$ cat src/rtl/gpr_file_ext.sv
// gpr_file_ext: general-purpose register file for the single-cycle MIPS datapath.
// Two combinational read ports, one byte-enabled write port and an overflow-flag
// side write into OF_REG. Register 0 always reads as zero. A synchronous reset
// starts a clear sequencer that zeroes one entry per cycle; `ready` rises once
// every entry has been cleared.
// Optional build macro GPR_BYPASS_EN: same-cycle forwarding of the write port
// (and the overflow write) onto the read ports.
module gpr_file_ext #(
    parameter int DATA_W = 32,
    parameter int ADDR_W = 5,
    parameter int OF_REG = 30,
    parameter int OF_VAL = 1
) (
    input  logic                clk,
    input  logic                rst,
    input  logic [ADDR_W-1:0]   rd_addr1,
    input  logic [ADDR_W-1:0]   rd_addr2,
    output logic [DATA_W-1:0]   rd_data1,
    output logic [DATA_W-1:0]   rd_data2,
    input  logic                wr_en,
    input  logic [ADDR_W-1:0]   wr_addr,
    input  logic [DATA_W/8-1:0] wr_be,
    input  logic [DATA_W-1:0]   wr_data,
    input  logic                of,
    output logic                ready
);

    localparam int                DEPTH    = 2**ADDR_W;
    localparam int                NB       = DATA_W / 8;
    localparam logic [ADDR_W-1:0] OF_IDX   = ADDR_W'(OF_REG);
    localparam logic [ADDR_W-1:0] LAST_IDX = ADDR_W'(DEPTH - 1);
    localparam logic [DATA_W-1:0] OF_WORD  = DATA_W'(OF_VAL);

    typedef enum logic {
        CLEAR,
        RUN
    } state_t;

    state_t              state, state_d;
    logic [ADDR_W-1:0]   clr_idx, clr_idx_d;
    logic [DATA_W-1:0]   mem [DEPTH];

    logic                run;
    logic                wr_hit;
    logic                of_hit;
    logic [1:0][ADDR_W-1:0] rd_sel;
    logic [1:0][DATA_W-1:0] rd_word;

    assign run    = (state == RUN);
    assign ready  = run;
    assign wr_hit = run && wr_en && (wr_addr != '0);
    assign of_hit = run && of;

    // Clear sequencer next state: walk every index once, then hand over to RUN.
    always_comb begin
        // NOTE: defaults first so every path assigns every output; no latch is inferred.
        state_d   = state;
        clr_idx_d = clr_idx;
        if (state == CLEAR) begin
            clr_idx_d = clr_idx + ADDR_W'(1);
            if (clr_idx == LAST_IDX) begin
                state_d = RUN;
            end
        end
    end

    // Sequencer state register; reset restarts the clear from index 0 in any state.
    always_ff @(posedge clk) begin
        // NOTE: sequential state uses non-blocking assignments so all registers see pre-edge values.
        if (rst) begin
            state   <= CLEAR;
            clr_idx <= '0;
        end else begin
            state   <= state_d;
            clr_idx <= clr_idx_d;
        end
    end

    // Storage: clear one entry per CLEAR cycle, otherwise byte writes then the overflow flag.
    always_ff @(posedge clk) begin
        // NOTE: the array has no reset branch; the sequencer clears it, and the reset edge leaves it untouched.
        if (!rst) begin
            if (state == CLEAR) begin
                mem[clr_idx] <= '0;
            end else begin
                if (wr_hit) begin
                    for (int i = 0; i < NB; i++) begin
                        if (wr_be[i]) begin
                            mem[wr_addr][8*i +: 8] <= wr_data[8*i +: 8];
                        end
                    end
                end
                // Last assignment wins, which gives the overflow flag priority over a same-edge write.
                if (of_hit) begin
                    mem[OF_IDX] <= OF_WORD;
                end
            end
        end
    end

    assign rd_sel = {rd_addr2, rd_addr1};

    // Read ports: zero while clearing and for address 0, otherwise the stored (or forwarded) word.
    always_comb begin
        for (int p = 0; p < 2; p++) begin
            rd_word[p] = '0;
            if (run && (rd_sel[p] != '0)) begin
                rd_word[p] = mem[rd_sel[p]];
`ifdef GPR_BYPASS_EN
                if (wr_hit && (rd_sel[p] == wr_addr)) begin
                    for (int i = 0; i < NB; i++) begin
                        if (wr_be[i]) begin
                            rd_word[p][8*i +: 8] = wr_data[8*i +: 8];
                        end
                    end
                end
                if (of_hit && (rd_sel[p] == OF_IDX)) begin
                    rd_word[p] = OF_WORD;
                end
`else
                // Without forwarding a write shows up on the read ports the cycle after its edge.
`endif
            end
        end
    end

    assign rd_data1 = rd_word[0];
    assign rd_data2 = rd_word[1];

endmodule
$ cat config.mk
export PLATFORM = ihp-sg13g2
export DESIGN_NAME = gpr_file_ext
export DESIGN_NICKNAME = d
export VERILOG_FILES = /design/src/rtl/gpr_file_ext.sv
export SDC_FILE = /design/constraint.sdc
export NUM_CORES = 1
export LEC_CHECK = 0
export BUFFER_PORTS_ARGS = -buffer_cell sg13g2_buf_2
export CORE_ASPECT_RATIO = 1.1
export CORE_MARGIN = 20
export CORE_UTILIZATION = 40
export CTS_CLUSTER_DIAMETER = 50
export DETAILED_ROUTE_END_ITERATION = 7
export SLEW_MARGIN = 10
export SYNTH_ARGS = -nofsm -noshare
export SYNTH_HDL_FRONTEND = slang
export SYNTH_SLANG_ARGS = --single-unit
export TNS_END_PERCENT = 20
$ cat constraint.sdc
create_clock -name clk -period 1.9 [get_ports clk]
set_input_delay 0.095 -clock clk [delete_from_list [all_inputs] [get_ports clk]]
set_output_delay 0.095 -clock clk [all_outputs]
set_load 0.05 [all_outputs]
### Yosys cells after proc, flatten, opt, wreduce, memory -nomap -nowiden

Memory sizes are Yosys's and may differ from the RTL's.
Cells that the tools add are included.

* flip-flop bits (word level): 6
* memory bits (writable): 1024
* bits of input ports: 55
* output and inout bits: 65
* word-level logic and storage cells: 48
* memories kept: 1

Memory list
* mem: depth 32, width 32, read ports 2, clocked after memory_dff 0, write ports 2, line 41 `logic [DATA_W-1:0] mem [DEPTH];`

* $add $sub $neg: 1
* equal/unequal tests: 1
* multiplexer cells: 34
* reduce and logical (&&, ||, !) cells: 9

Operators with widths (number)
* $mux W32: 3
* $reduce_or A32 Y1: 1
* $mux W1: 29
* $reduce_bool A5 Y1: 3
* $add A5 B1 Y5 const B: 1
* $eq A5 B5 Y1 const B: 1
* $logic_and A1 B1 Y1: 5
* $mux W5: 1
* $mux W4: 1

### Logic depth before layout (Yosys ltp)

Gate-level depths: netlist (run 1).

* depth after elaboration: 8
* mapped depth: 12
* gate-level depth less buffers: 5

### Least setup slack after synthesis (run 1)

Ideal clock, no wire load.

* path kind: register to register
* from: register state, in the netlist ready
* to: memory mem[2][10]
* setup time: 122 ps
* arrival time: 1644 ps
* required time: 1778 ps
* path slack: 134 ps
* cell stages (with the launch flop): 11
* path buffers: 5
* period minus slack after synthesis: 1766 ps
* path through: dfrbpq_1 buf_8 nand3b_1 a221oi_1 buf_8 buf_16 mux2_1 buf_8 nor4_2 buf_8 mux2_1

RTL lines
* from (decl): line 39 `state_t state, state_d;`
* from (signal assigned): line 74 `state <= state_d;`
* to (decl): line 41

### Worst setup path after layout (run 1)

* from: input port rd_addr2[3]
* to: output port rd_data2[2]

* cells in the longest elaborated chain, start to end: 3
* elaborated cells between the ends (all ways): 4
* classes of those cells: mux: 1; reduce/logical: 2; memory: 1

RTL lines
* from (decl): line 17 `input logic [ADDR_W-1:0] rd_addr2,`
* branches (longest 2 deep; another with $mem_v2 Z32 W32)
* $mux W32 *: line 107 `if (run && (rd_sel[p] != '0)) begin`
* to (decl): line 19 `output logic [DATA_W-1:0] rd_data2,`

Mark *: on every way between the ends.

==> reports/metrics.csv, run 1 <==
stage,metric,value,unit
run_status,outcome,"finished, violations left",
run_status,failing checks,max-fanout violations,
clocking,TritonCTS Sinks,1030,
clocking,"Reg clk slew, reported paths",20,ps
floorplan,# IOs,120,
setup_path,"most used cell, CP",buf_2,
clocking,Worst-Skew Late Latency,440,ps
timing,setup total negative slack,0,ps
route,Metal2 WL,145000,um
timing,Hold Fails Final Rpt,0,
global_route,largest net degree at the start of global routing,17,
timing,Worst Hold Slack,201,ps
floorplan,Vert. Die Dim,604,um
timing,final setup fails,0,
placement,gp weighted congestion,0.530,
route,# DRC,0,
run,maxcap violations,0,
timing,relative max-transition margin,80.1,%
setup_path,critical path class,in2out,
timing,Max Slew Vio Count,0,
cells_and_area,"commonest non-fill, non-tap cell in the layout",tiehi,
global_route,global-route wire length before repair,437000,um
cells_and_area,Finished Cell Area,138000,um2
synth,Synth top area share,43.7,%
timing,RSZ-0062 raised after global routing,yes,
cells_and_area,Synth-to-Final Area Change,19.3,%
route,drt wl/cell,39.0,um
setup_path,FF-to-FF Start,ready,
cells_and_area,final net count,7905,
synth,Cell variety after synth,34,
synth,"top cells by area, synth","dfrbpq_1 (44%), mux4_1 (14%), mux2_1 (7.6%)",
cells_and_area,share of cells above drive strength 1,14.8,%
timing,Peak Freq,545,MHz
setup_path,CP max FO,8,
floorplan,Die Area,333000,um2
synth,Post-Syn Area,115000,um2
timing,pins over their fanout limit,1,
clocking,H-tree depth,5,
route,Pre-antenna DRT Iters,5,
setup_path,CP Data Arrival Time,1740,ps
placement,Placement Setup Slack,-292,ps
global_route,grt ovf,0,
setup_path,Critical Path Start,rd_addr2[3],
setup_path,CP Cell Sequence,"buf_2, nor2_1, nand2_1, buf_2, buf_2, o21ai_1, a21oi_1, a221oi_1, buf_2, buf_8",
power_and_ir_drop,Worst VDD drop,19.5,mV
placement,area post-placement,125000,um2
cells_and_area,Diodes inserted,0,
route,First DRT Iteration DRCs,4473,
setup_path,reg2reg setup slack,70,ps
power_and_ir_drop,Final Power,0.0617,W
timing,worst slew pin tran,500,ps
setup_path,capturing point of the worst reg2reg path,mem[4][26],
setup_path,CP endpoint kind,primary output,
global_route,vias in the first global route,52000,
setup_path,Critical Path Source Type,input pin,
cells_and_area,most frequent cells in the layout,"tiehi (1030), dfrbpq_1 (989), o21ai_1 (947)",
route,Metal4 routed WL,21500,um
synth,"flops & latches, synth",1030,
timing,Clock Skew,25.2,ps
setup_path,CP Capture Point,rd_data2[2],
setup_path,WP data required,1800,ps
floorplan,num rows,148,
route,DR vias/cell,6.64,
clocking,clk root buf,buf_16,
clocking,CTS tree,built,
setup_path,Register-to-Register Path Depth,13,
synth,sequential area share after synthesis,43.7,%
synth,Synth Instances,6109,
placement,post-DP HPWL,245000,um
timing,Tmin final,1840,ps
setup_path,Max stage delay on crit path,350,ps
floorplan,n_taps,0,
placement,I/O Buffers,119,
floorplan,Die W,552,um
floorplan,Starting Density,40.3,%
route,DR WL Metal3,142000,um
route,Final Routed Wirelength,310000,um
clocking,TritonCTS Buffers,207,
route,total number of vias,52700,
timing,Tcrit/Tclk final,96.6,%
synth,Yosys top cell by area,dfrbpq_1,
global_route,Tot GR Track Use,11.6,%
clocking,Clock Tree Buf Depth,4,
cells_and_area,Fill cells,16100,
route,"antenna viol nets, final",0,
power_and_ir_drop,LEAKAGE,10300,nW
setup_path,highest-delay cell along the critical path,a221oi_1,
synth,synth warn,1,
synth,syn avg cell area,18.9,um2
floorplan,core area,287000,um2
power_and_ir_drop,PwrDens,448,nW/um2
global_route,initial antenna violation count,7,
worst_hold_path,min-delay worst type,in2reg,
timing,setup ws final,64.7,ps
## worst min-delay path by stage
stage | start | end | slack [ps] | cells past startpoint
after floorplan | rst | clr_idx[2] | 210 | 2
after global placement | mem[0][8] | mem[0][8] | 280 | 1
after detailed placement | mem[0][24] | mem[0][24] | 280 | 1
after CTS | of | mem[30][26] | 10 | 4
after global routing | wr_addr[3] | mem[23][23] | 60 | 6
final | wr_addr[3] | mem[23][23] | 200 | 6
## kinds of logic (layout without fill, tap and decap cells)
kind of cell	Yosys count	count (layout)	synth area share, %
buffers and inverters	1575	2376	13.1
XOR/XNOR	4	4	0.0503
multiplexers	892	892	21.1
other	1	1030	0.00628
flip-flops	1030	1030	43.7
AND/OR/NAND/NOR	1378	1378	11.7
AO/OA/AOI/OAI	1229	1229	10.4
## state kept, by name (all words and copies together) (netlist names)
signal / flops
ready: 1
clr_idx: 5
mem: 1024
## Yosys cell counts
cell type / count
dfrbpq_1: 1030
o21ai_1: 947
inv_1: 746
mux2_1: 481
nand3_1: 448
mux4_1: 410
nand2_1: 319
buf_2: 240
nand4_1: 228
buf_1: 220
buf_4: 187
buf_8: 171
a221oi_1: 146
a21oi_1: 132
nor2b_1: 92
and4_1: 80
nor4_2: 54
and2_1: 35
nor3_1: 35
nand2b_1: 33
nor2_1: 19
and3_1: 13
buf_16: 11
nor3_2: 8
or2_1: 6
nand3b_1: 5
a21o_1: 4
xnor2_1: 3
mux2_2: 1
nor4_1: 1
or3_1: 1
or4_1: 1
tiehi: 1
xor2_1: 1
## metrics by stage
stage	cells	util, %
floorplan	7138	-
global placement	7582	43.7
detailed placement	7582	43.7
CTS	7915	47.8
global route	7939	48.1
finish	7939	48.1
## where the power goes
group          switching, W  internal, W  total (W)
registers          0.000653       0.0301     0.0308
clock network       0.00802       0.0177     0.0257
logic               0.00270      0.00249    0.00519
## worst max-delay path, delay by kind of cell
family,cells,cell delay [ps]
AOI/OAI and AO/OA,3,630
buffers and inverters,5,810
and+or+nand+nor,2,200
## per-layer routing
layer | vias up | part of all wire [%] | GRT usage (%)
Metal3 | 2341 | 46 | 19.5
Metal5 | - | 0.17 | 0
Metal2 | 24900 | 47 | 26.7
Metal4 | 68 | 7.0 | 1.09
Metal1 | 25500 | - | -
## cell type report
cell class                 count  area (um2)  share of cell area [%]
multi-input combinational   3503       50100                    36.3
tie                         1030        7480                    5.43
timing repair buffer        1332       14700                    10.7
clock buffer                 240       10400                    7.57
sequential                  1030       50500                    36.7
clock inverter                58         425                   0.308
inverter                     746        4060                    2.95
## what timing repair did
item	4_1_cts	5_1_grt
resized for setup	48	179
cloned	0	0
endpoints found under the hold margin	292	3
pin swaps	5	31
endpoints found under the setup margin	108	292
setup buffers	2	23
hold buffers	33	2
Note: power is estimated with default switching activity, not from simulation.
==> run 2, diff against run 1 <==
==> constraint.sdc (replaced) <==
create_clock -name clk -period 1.76 [get_ports clk]
set_input_delay 0.088 -clock clk [delete_from_list [all_inputs] [get_ports clk]]
set_output_delay 0.088 -clock clk [all_outputs]
set_load 0.05 [all_outputs]
==> reports/metrics.csv, run 2 (synthesis results as in run 1) <==
stage,metric,value,unit,change
run_status,outcome,"finished, violations left",,
run_status,failing checks,"max-fanout violations, negative setup slack",,
setup_path,Max stage delay on crit path,390,ps,+40 ps
setup_path,"Buf+Inv Stages, Crit Path",7,,+2
setup_path,CP Cell Sequence,"buf_2, buf_16, buf_8, buf_8, buf_2, mux2_1, o21ai_1, a221oi_1, a221oi_1, buf_2, buf_8",,
power_and_ir_drop,Seq pwr share,50.1,%,+0.2 points
cells_and_area,"Cell Count, Final, Fillers Out",8160,,+2.8%
route,"antenna viol nets, final",0,,unchanged
global_route,initial antenna violation count,7,,unchanged
route,DR vias/cell,6.77,,+1.9%
clocking,TritonCTS Buffers,201,,-2.9%
route,total number of vias,55300,,+4.8%
setup_path,Critical Path Source Type,input pin,,
timing,Worst Hold Slack,201,ps,+0.0330 ps
global_route,largest net degree at the start of global routing,17,,unchanged
timing,Hold Fails Final Rpt,0,,unchanged
cells_and_area,Fill cells,15400,,-4.1%
run,maxcap violations,0,,unchanged
floorplan,core area,287000,um2,unchanged
timing,relative max-transition margin,80.9,%,+0.84 points
placement,Placement Setup Slack,-255,ps,+36.8 ps
timing,Peak Freq,533,MHz,
placement,I/O Buffers,119,,unchanged
cells_and_area,"commonest non-fill, non-tap cell in the layout",tiehi,,
power_and_ir_drop,combinational group share of total power,9.0,%,+0.6 points
timing,setup ws final,-116,ps,-180 ps
cells_and_area,Synth-to-Final Area Change,26.1,%,
placement,placed insts,7771,,+2.5%
clocking,H-tree depth,5,,unchanged
floorplan,# IOs,120,,unchanged
global_route,grt ovf,0,,unchanged
power_and_ir_drop,PwrDens,457,nW/um2,+1.9%
cells_and_area,Final Util,50.8,%,+2.8 points
power_and_ir_drop,Int Pwr,0.0542,W,+7.6%
setup_path,WP data required,1670,ps,-130 ps
clocking,"Reg clk slew, reported paths",20,ps,about the same
setup_path,critical path class,in2out,,
power_and_ir_drop,Worst VDD drop,14.6,mV,-25%
cells_and_area,Biggest register,mem,,
timing,worst slew pin tran,479,ps,-21.0 ps
global_route,Tot GR Track Use,12.2,%,+0.53 points
cells_and_area,final net count,8133,,+2.9%
power_and_ir_drop,switching share of power,18.5,%,+0.060 points
setup_path,"Largest delay share family, worst path",buffers and inverters,,
power_and_ir_drop,Clk pwr share,40.9,%,-0.8 points
cells_and_area,number of flip-flops in the largest register,1024,,unchanged
setup_path,CP endpoint kind,primary output,,
power_and_ir_drop,Switch Pwr,0.0123,W,+8.0%
route,# DRC,0,,unchanged
power_and_ir_drop,LEAKAGE,10000,nW,-2.2%
route,Metal4 routed WL,27000,um,+25%
route,drt wl/cell,39.8,um,+2.1%
clocking,clk root buf,buf_16,,
placement,gp weighted congestion,0.521,,-1.8%
route,Metal2 WL,160000,um,+10%
timing,Max Slew Vio Count,0,,unchanged
timing,final setup fails,9,,+9
route,First DRT Iteration DRCs,4723,,+5.6%
worst_hold_path,min-delay worst type,in2reg,,
setup_path,CP Data Arrival Time,1790,ps,+50 ps
clocking,TritonCTS Sinks,1030,,unchanged
clocking,Worst-Skew Late Latency,440,ps,about the same
setup_path,CP max FO,8,,unchanged
floorplan,Starting Density,40.3,%,unchanged
cells_and_area,Diodes inserted,0,,unchanged
floorplan,Die Area,333000,um2,unchanged
route,Pre-antenna DRT Iters,5,,unchanged
cells_and_area,most frequent cells in the layout,"tiehi (1030), o21ai_1 (947), dfrbpq_1 (847)",,
timing,RSZ-0062 raised after global routing,yes,,
clocking,Clock Tree Buf Depth,4,,unchanged
floorplan,n_taps,0,,unchanged
timing,Tcrit/Tclk final,107,%,
timing,Tmin final,1880,ps,
floorplan,Die W,552,um,unchanged
cells_and_area,share of cells above drive strength 1,20.2,%,+5.4 points
power_and_ir_drop,Final Power,0.0665,W,+7.7%
floorplan,Vert. Die Dim,604,um,unchanged
timing,pins over their fanout limit,1,,unchanged
clocking,CTS tree,built,,
route,Final Routed Wirelength,325000,um,+4.9%
route,DR WL Metal3,137000,um,-3.6%
placement,post-DP HPWL,256000,um,+4.3%
setup_path,highest-delay cell along the critical path,a221oi_1,,
global_route,global-route wire length before repair,457000,um,+4.4%
global_route,vias in the first global route,53400,,+2.8%
floorplan,num rows,148,,unchanged
timing,Clock Skew,13.8,ps,-11.4 ps
==> run 2: cell types whose count changed in the layout (fill, tap and decap cells not counted), moves of 33 or more <==
cell and change:
buf_8 +276, buf_2 -74, dfrbpq_1 -142, nand2_2 +35
nand2_1 -35, mux2_1 -33, buf_16 +36, dfrbpq_2 +142
mux2_2 +33
==> run 2: routing by layer <==
metal   up-vias  track usage, %  part of all wire (%)
Metal3     2911            18.7                    42
Metal4       70            1.43                   8.3
Metal1    25900               -                     -
Metal2    26300            29.7                    49
Metal5        -               0                  0.14
==> run 2: cell type report <==
class                      count  area [um2]  area share [%]
multi-input combinational   3503       50400            34.6
clock inverter                55         374           0.257
tie                         1030        7480            5.13
inverter                     746        4090            2.81
sequential                  1030       50800            34.9
clock buffer                 230       10100            6.97
timing repair buffer        1566       22300            15.3
==> run 2: power groups by stage <==
stage               clock network, W  logic [W]  registers (W)
global placement                   0    0.00552         0.0333
floorplan                          0    0.00397         0.0331
detailed placement                 0    0.00561         0.0334
CTS                           0.0271    0.00573         0.0332
global route                  0.0281    0.00636         0.0334
finish                        0.0272    0.00598         0.0333
==> run 2: final timing paths <==
check	cells after the start	to	start	slack, ps
hold reg to reg	1	mem[0][28]	mem[0][28]	290
setup reg to reg	11	mem[8][14]	ready	-10
setup / recovery	11	rd_data2[21]	rd_addr2[0]	-120
hold / removal	6	mem[19][28]	wr_addr[3]	200
==> run 2: stage by stage <==
stage	TNS, ps	instance area, um2
final	-429	146000
after global routing	-23360	146000
after CTS	-2660	144000
after detailed placement	-6260	131000
after global placement	-10350	131000
after floorplan	0	123000
==> run 2: timing repair <==
item                       4_1_cts  5_1_grt
pin swaps                       53       96
cloned                           0        0
hold buffers                    34        0
setup endpoints to repair      105      788
setup buffers                   18       62
gates resized for setup        250      335
hold endpoints to repair       280        0
==> run 2: worst min-delay path, delay by kind of cell <==
family,cells,cell delay [ps]
simple gates,1,50
buf+inv,2,210
compound gates,3,230
==> run 3, diff against run 2 <==
--- a/config.mk
+++ b/config.mk
@@ -8,9 +8,11 @@
 export BUFFER_PORTS_ARGS = -buffer_cell sg13g2_buf_2
 export CORE_ASPECT_RATIO = 1.1
 export CORE_MARGIN = 20
-export CORE_UTILIZATION = 40
+export CORE_UTILIZATION = 51
 export CTS_CLUSTER_DIAMETER = 50
 export DETAILED_ROUTE_END_ITERATION = 7
+export GPL_ROUTABILITY_DRIVEN = 0
+export PLACE_DENSITY = 0.69
 export SLEW_MARGIN = 10
 export SYNTH_ARGS = -nofsm -noshare
 export SYNTH_HDL_FRONTEND = slang
==> reports/metrics.csv, run 3 (synthesis results as in run 1) <==
stage,metric,value,unit,change
clocking,clk root buf,buf_16,,
floorplan,core area,224000,um2,-22%
placement,placed insts,7685,,-1.1%
setup_path,reg2reg setup slack,0,ps,about the same
setup_path,Critical Path Source Type,input pin,,
floorplan,Starting Density,51.5,%,+11 points
route,DR WL Metal3,135000,um,-1.7%
cells_and_area,most frequent cells in the layout,"tiehi (1030), o21ai_1 (947), dfrbpq_1 (908)",,
timing,Peak Freq,551,MHz,+3.3%
cells_and_area,final net count,8028,,-1.3%
setup_path,CP endpoint kind,primary output,,
route,# DRC,0,,unchanged
floorplan,num rows,131,,-11%
floorplan,# IOs,120,,unchanged
timing,setup total negative slack,-122,ps,+307 ps
cells_and_area,number of flip-flops in the largest register,1024,,unchanged
setup_path,Register-to-Register Path Depth,10,,-1
clocking,TritonCTS Sinks,1030,,unchanged
floorplan,Die Area,266000,um2,-20%
timing,Tcrit/Tclk final,103,%,-3.4 points
cells_and_area,share of cells above drive strength 1,18.2,%,-2.0 points
setup_path,CP Data Arrival Time,1730,ps,-60 ps
route,"antenna viol nets, final",0,,unchanged
timing,pins over their fanout limit,1,,unchanged
timing,Worst Hold Slack,153,ps,-47.8 ps
clocking,TritonCTS Buffers,202,,+0.50%
power_and_ir_drop,PwrDens,462,nW/um2,+1.1%
worst_hold_path,min-delay worst type,in2reg,,
cells_and_area,"Cell Count, Final, Fillers Out",8059,,-1.2%
cells_and_area,Finished Cell Area,143000,um2,-1.7%
route,Metal4 routed WL,29600,um,+9.8%
global_route,largest net degree at the start of global routing,17,,unchanged
cells_and_area,Biggest register,mem,,
setup_path,critical path class,in2out,,
floorplan,n_taps,0,,unchanged
floorplan,Die W,494,um,-11%
setup_path,WP data required,1670,ps,about the same
floorplan,Vert. Die Dim,539,um,-11%
route,Final Routed Wirelength,316000,um,-2.9%
setup_path,capturing point of the worst reg2reg path,mem[18][18],,
global_route,grt ovf,0,,unchanged
timing,Clock Skew,11.2,ps,-2.63 ps
global_route,vias in the first global route,53300,,-0.31%
clocking,"Reg clk slew, reported paths",20,ps,about the same
clocking,CTS tree,built,,
worst_hold_path,hold endpoint,mem[15][23],,
timing,setup ws final,-55.6,ps,+59.9 ps
timing,worst slew pin tran,433,ps,-46.2 ps
clocking,Clock Tree Buf Depth,4,,unchanged
timing,Max Slew Vio Count,0,,unchanged
run,maxcap violations,0,,unchanged
power_and_ir_drop,LEAKAGE,6330,nW,-37%
power_and_ir_drop,Worst VDD drop,11.8,mV,-19%
setup_path,CP max FO,8,,unchanged
timing,relative max-transition margin,82.7,%,+1.8 points
placement,I/O Buffers,119,,unchanged
timing,Hold Fails Final Rpt,0,,unchanged
route,DR vias/cell,6.87,,+1.5%
run_status,outcome,"finished, violations left",,
timing,Tmin final,1820,ps,-59.9 ps
run_status,failing checks,"max-fanout violations, negative setup slack",,
timing,RSZ-0062 raised after global routing,yes,,
global_route,global-route wire length before repair,447000,um,-2.1%
route,Pre-antenna DRT Iters,5,,unchanged
route,Metal2 WL,150000,um,-6.6%
placement,area post-placement,130000,um2,-1.1%
route,First DRT Iteration DRCs,4680,,-0.91%
route,total number of vias,55400,,+0.25%
cells_and_area,"commonest non-fill, non-tap cell in the layout",tiehi,,
worst_hold_path,hold depth,6,,unchanged
worst_hold_path,Hold Path Origin,wr_be[2],,
cells_and_area,Synth-to-Final Area Change,23.9,%,
setup_path,FF-to-FF Start,ready,,
route,drt wl/cell,39.2,um,-1.7%
clocking,H-tree depth,5,,unchanged
global_route,initial antenna violation count,14,,+7
clocking,Worst-Skew Late Latency,430,ps,about the same
global_route,Tot GR Track Use,14.9,%,+2.7 points
placement,post-DP HPWL,245000,um,-4.1%
timing,final setup fails,4,,-5
## run 3: layer usage
| layer | share of wire [%] | up-vias | GRT usage, % |
|---|---|---|---|
| Metal1 | - | 25700 | - |
| Metal3 | 43 | 3327 | 22.9 |
| Metal2 | 47 | 26300 | 36.2 |
| Metal4 | 9.4 | 109 | 1.68 |
| Metal5 | 0.39 | - | 0.0747 |
## run 3: report_power, final
| part | total [W] | switching (W) | internal (W) |
|---|---|---|---|
| clock network | 0.0269 | 0.00854 | 0.0184 |
| registers | 0.0333 | 0.000707 | 0.0326 |
| logic | 0.00585 | 0.00297 | 0.00288 |
## run 3: timing repair
item / CTS / global route
pin swaps: 37 / 82
hold endpoints to repair: 151 / 0
hold buffers: 33 / 0
resized for setup: 165 / 239
setup buffers: 8 / 46
endpoints found under the setup margin: 133 / 765
## run 3: worst max path at each step
stage | start | to | slack (ps) | depth (start not counted)
global placement | rd_addr1[2] | rd_data1[28] | -280 | 8
finish | rd_addr1[1] | rd_data1[10] | -60 | 10
floorplan | ready | mem[2][10] | 90 | 10
global route | mem[28][2] | rd_data1[2] | -160 | 7
detailed placement | rd_addr1[2] | rd_data1[28] | -300 | 8
CTS | mem[14][21] | rd_data2[21] | -120 | 7
## run 3: cell type report
cell class | count | area (um2)
diodes | 1 | 5.44
clock buffers | 227 | 10000
clock inverters | 62 | 452
fillers | 10400 | 81300
inverters | 746 | 4070
multi-input cells | 3503 | 50200
flip-flops and latches | 1030 | 50700
tie cells | 1030 | 7480
repair buffers | 1460 | 20200
## run 3: metrics by stage
step           power [W]  utilization [%]  setup slack, ps
2_1_floorplan     0.0371                -             90.9
3_3_place_gp      0.0387             57.9             -277
3_5_place_dp      0.0389             57.9             -298
4_1_cts           0.0656             63.1             -121
5_1_grt           0.0673             63.8             -159
6_report          0.0661             63.8            -55.6
## run 3: critical path, stage by stage
cell      delay, ps
buf_2           100
buf_8           130
buf_1           100
buf_4           150
buf_2           150
mux4_1          160
a221oi_1        140
a221oi_1        400
buf_4           230
buf_16           80
